`src/rtl/control_pipeline_pkg.sv`:
```
// Shared pipeline control definitions: bundle layouts, forward selects, opcode groups.
// No logic; imported by the control pipeline and the control decoder.
// Bundle bit positions here must match the packed struct field order below.
package control_pipeline_pkg;

    localparam int EX_W  = 3;
    localparam int M_W   = 3;
    localparam int WB_W  = 2;
    localparam int REG_W = 5;

    localparam int EX_ALU_SRC    = 0;
    localparam int EX_ALU_OP_LO  = 1;
    localparam int EX_ALU_OP_HI  = 2;
    localparam int M_MEM_READ    = 0;
    localparam int M_MEM_WRITE   = 1;
    localparam int M_BRANCH      = 2;
    localparam int WB_REG_WRITE  = 0;
    localparam int WB_MEM_TO_REG = 1;

    typedef logic [1:0] fwd_sel_t;
    localparam fwd_sel_t FWD_REG   = 2'b00;
    localparam fwd_sel_t FWD_MEMWB = 2'b01;
    localparam fwd_sel_t FWD_EXMEM = 2'b10;

    localparam logic [6:0] OPC_RTYPE  = 7'b0110011;
    localparam logic [6:0] OPC_ITYPE  = 7'b0010011;
    localparam logic [6:0] OPC_LOAD   = 7'b0000011;
    localparam logic [6:0] OPC_STORE  = 7'b0100011;
    localparam logic [6:0] OPC_BRANCH = 7'b1100011;

    typedef struct packed {
        logic [1:0] alu_op;
        logic       alu_src;
    } ex_t;

    typedef struct packed {
        logic branch;
        logic mem_write;
        logic mem_read;
    } m_t;

    typedef struct packed {
        logic mem_to_reg;
        logic reg_write;
    } wb_t;

    typedef struct packed {
        ex_t              ex;
        m_t               m;
        wb_t              wb;
        logic [REG_W-1:0] rs1;
        logic [REG_W-1:0] rs2;
        logic [REG_W-1:0] rd;
    } idex_t;

    typedef struct packed {
        m_t               m;
        wb_t              wb;
        logic [REG_W-1:0] rd;
    } exmem_t;

    typedef struct packed {
        wb_t              wb;
        logic [REG_W-1:0] rd;
    } memwb_t;

    // x0 is hardwired zero, so a write to it never produces a usable value.
    function automatic logic reg_hit(input logic wr, input logic [REG_W-1:0] rd,
                                     input logic [REG_W-1:0] rs);
        return wr && (rd != '0) && (rd == rs);
    endfunction

endpackage

```
`src/rtl/control_pipeline_forwarding.sv`:
```
// ALU operand forwarding select; EX/MEM result wins over MEM/WB result.
// Latency: combinational, zero cycles.
// Backpressure: none, pure function of the stage registers.
module forwarding_unit
    import control_pipeline_pkg::*;
(
    input  logic             exmem_reg_write,
    input  logic [REG_W-1:0] exmem_rd,
    input  logic             memwb_reg_write,
    input  logic [REG_W-1:0] memwb_rd,
    input  logic [REG_W-1:0] idex_rs1,
    input  logic [REG_W-1:0] idex_rs2,
    output logic [1:0]       forward_a,
    output logic [1:0]       forward_b
);

    function automatic fwd_sel_t select(input logic [REG_W-1:0] rs);
        if (reg_hit(exmem_reg_write, exmem_rd, rs))
            return FWD_EXMEM;
        else if (reg_hit(memwb_reg_write, memwb_rd, rs))
            return FWD_MEMWB;
        else
            return FWD_REG;
    endfunction

    assign forward_a = select(idex_rs1);
    assign forward_b = select(idex_rs2);

endmodule

```
`src/rtl/control_pipeline.sv`:
```
// Control-bundle pipeline ID/EX -> EX/MEM -> MEM/WB with load-use stall, branch flush, forwarding.
// Latency: EX bits at +1, M bits at +2, WB bits at +3 cycles; hazard outputs combinational.
// Backpressure: stall holds IF/ID and injects a bubble; flush squashes ID/EX and EX/MEM.
module control_pipeline
    import control_pipeline_pkg::*;
(
    input  logic             clk,
    input  logic             rst_n,
    input  logic             id_valid,
    input  logic [EX_W-1:0]  ex_in,
    input  logic [M_W-1:0]   m_in,
    input  logic [WB_W-1:0]  wb_in,
    input  logic [REG_W-1:0] id_rs1,
    input  logic [REG_W-1:0] id_rs2,
    input  logic [REG_W-1:0] id_rd,
    input  logic             mem_zero,
    output logic [1:0]       alu_op,
    output logic             alu_src,
    output logic             mem_branch,
    output logic             mem_write,
    output logic             mem_read,
    output logic             wb_mem_to_reg,
    output logic             wb_reg_write,
    output logic [REG_W-1:0] wb_rd,
    output logic [1:0]       forward_a,
    output logic [1:0]       forward_b,
    output logic             stall,
    output logic             flush,
    output logic [7:0]       bubble_count
);

    idex_t      idex_q;
    idex_t      idex_d;
    exmem_t     exmem_q;
    memwb_t     memwb_q;
    logic [7:0] bubble_q;
    logic       load_use;

    assign flush    = exmem_q.m.branch & mem_zero;
    assign load_use = idex_q.m.mem_read && (idex_q.rd != '0) && id_valid &&
                      ((idex_q.rd == id_rs1) || (idex_q.rd == id_rs2));
    assign stall    = load_use & ~flush;

    // Bubbles, stalls and squashed slots all enter ID/EX as an all-zero entry.
    always_comb begin
        idex_d = '0;
        if (id_valid && !stall && !flush) begin
            idex_d = '{ex: ex_t'(ex_in), m: m_t'(m_in), wb: wb_t'(wb_in),
                       rs1: id_rs1, rs2: id_rs2, rd: id_rd};
        end
    end

    always_ff @(posedge clk or negedge rst_n) begin
        if (!rst_n) begin
            idex_q  <= '0;
            exmem_q <= '0;
            memwb_q <= '0;
        end else begin
            idex_q  <= idex_d;
            exmem_q <= flush ? '0 : '{m: idex_q.m, wb: idex_q.wb, rd: idex_q.rd};
            memwb_q <= '{wb: exmem_q.wb, rd: exmem_q.rd};
        end
    end

    always_ff @(posedge clk or negedge rst_n) begin
        if (!rst_n)
            bubble_q <= '0;
        else if (stall && (bubble_q != 8'hFF))
            bubble_q <= bubble_q + 8'd1;
    end

    forwarding_unit u_forwarding_unit (
        .exmem_reg_write (exmem_q.wb.reg_write),
        .exmem_rd        (exmem_q.rd),
        .memwb_reg_write (memwb_q.wb.reg_write),
        .memwb_rd        (memwb_q.rd),
        .idex_rs1        (idex_q.rs1),
        .idex_rs2        (idex_q.rs2),
        .forward_a       (forward_a),
        .forward_b       (forward_b)
    );

    assign alu_op        = idex_q.ex.alu_op;
    assign alu_src       = idex_q.ex.alu_src;
    assign mem_branch    = exmem_q.m.branch;
    assign mem_write     = exmem_q.m.mem_write;
    assign mem_read      = exmem_q.m.mem_read;
    assign wb_mem_to_reg = memwb_q.wb.mem_to_reg;
    assign wb_reg_write  = memwb_q.wb.reg_write;
    assign wb_rd         = memwb_q.rd;
    assign bubble_count  = bubble_q;

endmodule

```
`config.mk`:
```
export PLATFORM = asap7
export DESIGN_NAME = control_pipeline
export DESIGN_NICKNAME = d
export VERILOG_FILES = /design/src/rtl/control_pipeline_pkg.sv /design/src/rtl/control_pipeline_forwarding.sv /design/src/rtl/control_pipeline.sv
export SDC_FILE = /design/constraint.sdc
export NUM_CORES = 1
export LEC_CHECK = 0
export ABC_AREA = 1
export BUFFER_PORTS_ARGS = -buffer_cell BUFx2_ASAP7_75t_R
export CAP_MARGIN = 20
export CORE_UTILIZATION = 57
export CORNER = WC
export CTS_CLUSTER_DIAMETER = 10
export CTS_CLUSTER_SIZE = 24
export DETAILED_ROUTE_END_ITERATION = 6
export GPL_TIMING_DRIVEN = 0
export PLACE_DENSITY = 0.86
export SETUP_SLACK_MARGIN = 15.0
export SYNTH_ARGS = -nofsm -noshare
export SYNTH_HDL_FRONTEND = slang
export SYNTH_HIERARCHICAL = 1
export SYNTH_MINIMUM_KEEP_SIZE = 0
export SYNTH_SLANG_ARGS = --single-unit
```
`constraint.sdc`:
```
# times in ps, capacitances in fF
create_clock -name clk -period 530 [get_ports clk]
set_input_delay 79.5 -clock clk [delete_from_list [all_inputs] [get_ports clk]]
set_output_delay 79.5 -clock clk [all_outputs]
set_load 3 [all_outputs]
```
==> results of run 1 <==
==> cells in the mapped netlist <==
| cell type | number | area [um2] |
|---|---|---|
| INVx1 | 40 | 1.75 |
| BUFx2 | 3 | 0.219 |
| NOR3x2 | 2 | 0.583 |
| NAND3x1 | 13 | 2.08 |
| INVx2 | 2 | 0.117 |
| TIEHIx1 | 1 | 0.0437 |
| BUFx12f | 3 | 0.787 |
| NOR2x1 | 20 | 1.75 |
| NOR2x2 | 5 | 0.729 |
| DFFASRHQNx1 | 48 | 18.2 |
| INVx3 | 1 | 0.0729 |
| AND2x4 | 21 | 3.06 |
| NAND2x2 | 1 | 0.146 |
| NOR3x1 | 2 | 0.321 |
| XOR2x2 | 13 | 2.08 |
| AND3x1 | 3 | 0.262 |
| NAND2x1 | 21 | 1.84 |
| AO21x2 | 1 | 0.102 |
| AND2x2 | 5 | 0.437 |
| OR2x2 | 2 | 0.175 |
| XNOR2x2 | 26 | 4.17 |
| OAI21x1 | 11 | 1.28 |
| AOI21x1 | 1 | 0.117 |
==> metal layers <==
layer | share of wire [%] | vias to the layer above | track usage [%]
M3 | 53 | 114 | 14.2
M1 | - | 899 | -
M5 | 5.4 | 0 | 3.23
M6 | 0 | 0 | 0
M4 | 9.9 | 33 | 2.99
M2 | 31 | 1178 | 12.1
M7 | 0 | - | 0
==> critical path, cell delays in order (launching register included) <==
cell and delay [ps]:
DFFASRHQNx1 124, XNOR2x2 63, NOR2x2 21, NAND3x1 25
AOI21x1 21, BUFx12 47, BUFx3 36
==> timing repair <==
item,in CTS,in global routing
hold buffers,0,1
resized for setup,0,2
setup buffers,2,4
setup endpoints to repair,1,1
pin swaps,0,2
hold endpoints to repair,0,15
==> worst paths after layout <==
check,slack [ps],from,to,depth (start not counted)
min,12,wb_in[0],idex_q[15],2
max,30,idex_q[4],stall,6
max reg2reg,100,idex_q[4],idex_q[16],8
min in group asynchronous,15,rst_n,bubble_count[3],2
min reg2reg,66,exmem_q[6],wb_mem_to_reg,1
max in group asynchronous,359,rst_n,idex_q[16],4
==> cell families after synthesis <==
kind of cell	after synthesis	synth area share (%)
simple gates	95	28.2
buf+inv	49	7.30
flops	48	45.1
xor+xnor	39	15.5
compound gates	13	3.72
other cells	1	0.108
==> report_power, final <==
group / internal [mW] / leakage [nW] / switching, mW
registers: 0.0615 / 100 / 0.00287
clock network: 0.0159 / 11.0 / 0.0255
logic: 0.0235 / 379 / 0.0230
total: 0.101 / 490 / 0.0514
==> stage by stage <==
stage,cells,total power [mW],utilization (%),hold slack (ps)
floorplan,292,0.102,-,51.3
global placement,405,0.111,70.8,67.4
detailed placement,405,0.112,70.8,69.7
CTS,415,0.152,72.1,9.97
global route,422,0.158,73.1,3.65
finish,422,0.153,73.1,12.1
==> cell type report <==
type | count | area [um2]
sequential | 48 | 18.2
multi-input combinational | 147 | 19.1
clock buffer | 7 | 0.642
timing repair buffer | 62 | 4.77
fill | 345 | 18.2
tie | 48 | 2.10
clock inverter | 1 | 0.0729
tap | 60 | 1.75
buffer | 6 | 0.977
inverter | 43 | 1.94
==> flow_metrics.env, run 1 <==
export IMPL_grt_pass1_vias=2183
export IMPL_diodes=0
export IMPL_gp_congestion=0.510
export IMPL_wl_m2_um=180
export IMPL_overflow=0
export IMPL_fin_nets=388
export IMPL_hp_class="in2reg"
export IMPL_ys_types=23
export IMPL_max_cap_violations=0
export IMPL_drive_above_1_share_pct=42.8
export IMPL_vias=2224
export IMPL_clock_path_buffers=2
export IMPL_clk_latency_ps=82
export IMPL_initial_core_util_pct=59.5
export IMPL_m4_wirelength_um=57
export IMPL_cts_made_buffers=5
export IMPL_path_clk_slew_ps=64
export IMPL_skew_ps=8.69
export IMPL_rsz0062_at_grt="no"
export IMPL_setup_violations=0
export IMPL_max_freq_mhz=2000
export IMPL_setup_ws_ps=29.7
export IMPL_final_max_slew_viol_count=0
export IMPL_port_buffers=53
export IMPL_postPlaceCellArea_um2=48.0
export IMPL_layout_commonest_cell="BUFx2"
export IMPL_required_ps=451
export IMPL_drt_pass1_iter_count=2
export IMPL_dieHeight_um=10.4
export IMPL_wl_m3_um=304
export IMPL_largest_register="idex_q"
export IMPL_grt_usage_pct=6.65
export IMPL_dpl_hpwl_um=461
export IMPL_worstMarginPinSlew_ps=153
export IMPL_antenna_left=0
export IMPL_status="completed"
export IMPL_cts_tree="done"
export IMPL_drcViolationCount=0
export IMPL_row_count=30
export IMPL_final_area_um2=49.6
export IMPL_cts_htree_levels=2
export IMPL_grt_max_degree=49
export IMPL_vdd_drop_max_mv=1.53
export IMPL_largest_register_ffs=20
export IMPL_areaGrowthSynthToFinish_pct=23.0
export IMPL_die_x_um=10.4
export IMPL_critPathLaunchType="flip-flop"
export IMPL_path_class="reg2out"
export IMPL_wl_um=573
export IMPL_synth_area_um2=40.3
export IMPL_critPathCaptureType="primary output"
export IMPL_vias_per_cell=5.27
export IMPL_seq_area_frac_synth_pct=45.1
export IMPL_pre_cts_ws_ps=107
export IMPL_yosys_register_bits=48
export IMPL_coreArea_um2=67.8
export IMPL_initialDrtViolationCount=20
export IMPL_mostFrequentLayoutCells="BUFx2, DFFASRHQNx1, TIEHIx1"
export IMPL_syn_inst=245
export IMPL_grt_pass1_wl_um=922
export IMPL_timing_final_hold_violations=0
export IMPL_min_period_ps=500
export IMPL_postSynthAreaPerCell_um2=0.165
export IMPL_power_density_mw_per_mm2=3080
export IMPL_die_area_um2=108
export IMPL_arrival_ps=421
export IMPL_finalSetupTns_ps=0
export IMPL_critical_path_max_fanout=9
export IMPL_period_share_pct=94.4
export IMPL_cts_root_buf="BUFx2"
export IMPL_relSlewSlack_pct=52.2
export IMPL_p_leak_nw=490
export IMPL_io_pins=54
export IMPL_post_drt_wl_per_cell_um=1.36
export IMPL_yosysWarnings=33
export IMPL_cts_sinks=48
(Power assumes the default switching activity.)
==> run 2: changes to the inputs <==
--- a/config.mk
+++ b/config.mk
@@ -15,7 +15,9 @@
 export DETAILED_ROUTE_END_ITERATION = 6
 export GPL_TIMING_DRIVEN = 0
 export PLACE_DENSITY = 0.86
+export REMOVE_ABC_BUFFERS = 1
 export SETUP_SLACK_MARGIN = 15.0
+export SLEW_MARGIN = 0
 export SYNTH_ARGS = -nofsm -noshare
 export SYNTH_HDL_FRONTEND = slang
 export SYNTH_HIERARCHICAL = 1
==> run 2 against run 1 <==
  * Clock power decreased by 1%
  * Global-route usage grew 0.39 points
  * Register-to-register slack worse by 60 ps
  * Routed wire length grew 1.6%
  * Via count fell by 0.85%
  * Critical endpoint unchanged
  * Largest cell class unchanged
==> flow_metrics.env, run 2 (synthesized netlist as in run 1, its figures left out) <==
export IMPL_status="completed"
export IMPL_arrival_ps=411
export IMPL_final_max_slew_viol_count=0
export IMPL_cts_htree_levels=2
export IMPL_cts_resized=0
export IMPL_clk_latency_ps=83
export IMPL_rsz0062_at_grt="no"
export IMPL_min_period_ps=491
export IMPL_drive_above_1_share_pct=41.0
export IMPL_largest_register="idex_q"
export IMPL_grt_pass1_vias=2288
export IMPL_cp_startpoint="idex_q[1]"
export IMPL_row_count=30
export IMPL_internal_power_uw=99.2
export IMPL_period_share_pct=92.6
export IMPL_cts_tree="done"
export IMPL_critical_path_max_fanout=5
export IMPL_vias_per_cell=5.36
export IMPL_post_drt_wl_per_cell_um=1.42
export IMPL_cts_root_buf="BUFx2"
export IMPL_switchingPower_uw=50.6
export IMPL_clock_path_buffers=2
export IMPL_r2r_start="idex_q[1]"
export IMPL_critPathLaunchType="flip-flop"
export IMPL_dieHeight_um=10.4
export IMPL_p_seq_share_pct=43.0
export IMPL_drt_pass1_iter_count=2
export IMPL_critPathCaptureType="primary output"
export IMPL_gp_congestion=0.548
export IMPL_grt_max_degree=49
export IMPL_layout_commonest_cell="BUFx2"
export IMPL_vias=2205
export IMPL_vdd_drop_max_mv=1.05
export IMPL_timing_final_hold_violations=0
export IMPL_max_cap_violations=0
export IMPL_final_area_um2=48.2
export IMPL_power_total_uw=150
export IMPL_power_frac_clock_pct=27.4
export IMPL_areaGrowthSynthToFinish_pct=19.5
export IMPL_relSlewSlack_pct=42.9
export IMPL_die_x_um=10.4
export IMPL_initialDrtViolationCount=54
export IMPL_die_area_um2=108
export IMPL_mostFrequentLayoutCells="BUFx2, DFFASRHQNx1, TIEHIx1"
export IMPL_power_density_mw_per_mm2=3120
export IMPL_grt_usage_pct=7.04
export IMPL_hp_class="in2reg"
export IMPL_diodes=0
export IMPL_antenna_left=0
export IMPL_skew_ps=9.61
export IMPL_path_clk_slew_ps=66
export IMPL_grt_pass1_wl_um=984
export IMPL_drcViolationCount=0
export IMPL_hold_slack_ps=10.5
export IMPL_coreArea_um2=67.8
export IMPL_largest_register_ffs=20
export IMPL_max_freq_mhz=2040
export IMPL_dpl_hpwl_um=477
export IMPL_cts_sinks=48
export IMPL_path_class="reg2out"
export IMPL_required_ps=451
export IMPL_cts_made_buffers=5
export IMPL_setup_violations=0
export IMPL_initial_core_util_pct=59.5
export IMPL_pwr_share_comb_pct=29.6
export IMPL_overflow=0
export IMPL_io_pins=54
export IMPL_finalSetupTns_ps=0
export IMPL_port_buffers=53
export IMPL_p_leak_nw=456
export IMPL_min_delay_start="wb_in[1]"
export IMPL_r2r_cells=7
export IMPL_postPlaceCellArea_um2=47.0
export IMPL_holdPathStages=2
export IMPL_worstMarginPinSlew_ps=183
export IMPL_wl_um=582
export IMPL_fin_nets=377
export IMPL_switching_share_pct=33.7
run 2: changes by cell type in the layout (fill, tap and decap cells not counted), sizes merged:
cell and change:
BUF -11
run 2: cell type report:
class	instances	area, um2
flip-flops and latches	48	18.2
fillers	313	19.6
multi-input cells	147	19.1
well taps	60	1.75
repair buffers	57	4.36
clock buffers	7	0.642
tie cells	48	2.10
clock inverters	1	0.0729
inverters	43	1.94
run 2: worst paths after layout:
path / to / slack (ps)
max: stall / 39
min: idex_q[16] / 11
max reg2reg: idex_q[6] / 40
min reg2reg: wb_mem_to_reg / 67
max in group asynchronous: wb_rd[4] / 399
min in group asynchronous: bubble_count[0] / 22
run 2: timing repair:
action,CTS,global route
setup buffers,2,0
hold buffers,0,1
setup endpoints to repair,24,0
endpoints found under the hold margin,0,10
run 2: stage by stage:
| stage | cells | setup slack, ps | utilization, % |
|---|---|---|---|
| after floorplan | 286 | 19.0 | - |
| after global placement | 399 | -0.497 | 69.3 |
| after detailed placement | 399 | -7.38 | 69.3 |
| after CTS | 409 | 38.6 | 70.6 |
| after global routing | 411 | 24.9 | 71.1 |
| final | 411 | 39.3 | 71.1 |
run 2: power by group through the flow:
stage / combinational [mW] / clock [mW] / sequential [mW]
finish: 0.0445 / 0.0411 / 0.0646
global route: 0.0467 / 0.0439 / 0.0650
CTS: 0.0442 / 0.0416 / 0.0647
detailed placement: 0.0442 / 0 / 0.0666
global placement: 0.0435 / 0 / 0.0663
floorplan: 0.0346 / 0 / 0.0661
run 2: worst max-delay path, cell delays in order, from the launching register on:
cell and delay (ps):
DFFASRHQNx1 132, XNOR2x2 69, NOR2x1 28, NAND3x1 21, AOI21x1 31, BUFx2 44
run 2: layer usage:
| metal | global-route usage (%) | wire length (um) | vias up |
|---|---|---|---|
| M7 | 0 | 0 | - |
| M6 | 0 | 0 | 0 |
| M5 | 2.23 | 25 | 0 |
| M4 | 3.62 | 56 | 29 |
| M3 | 15.7 | 314 | 97 |
| M2 | 12.7 | 186 | 1202 |
| M1 | - | - | 877 |
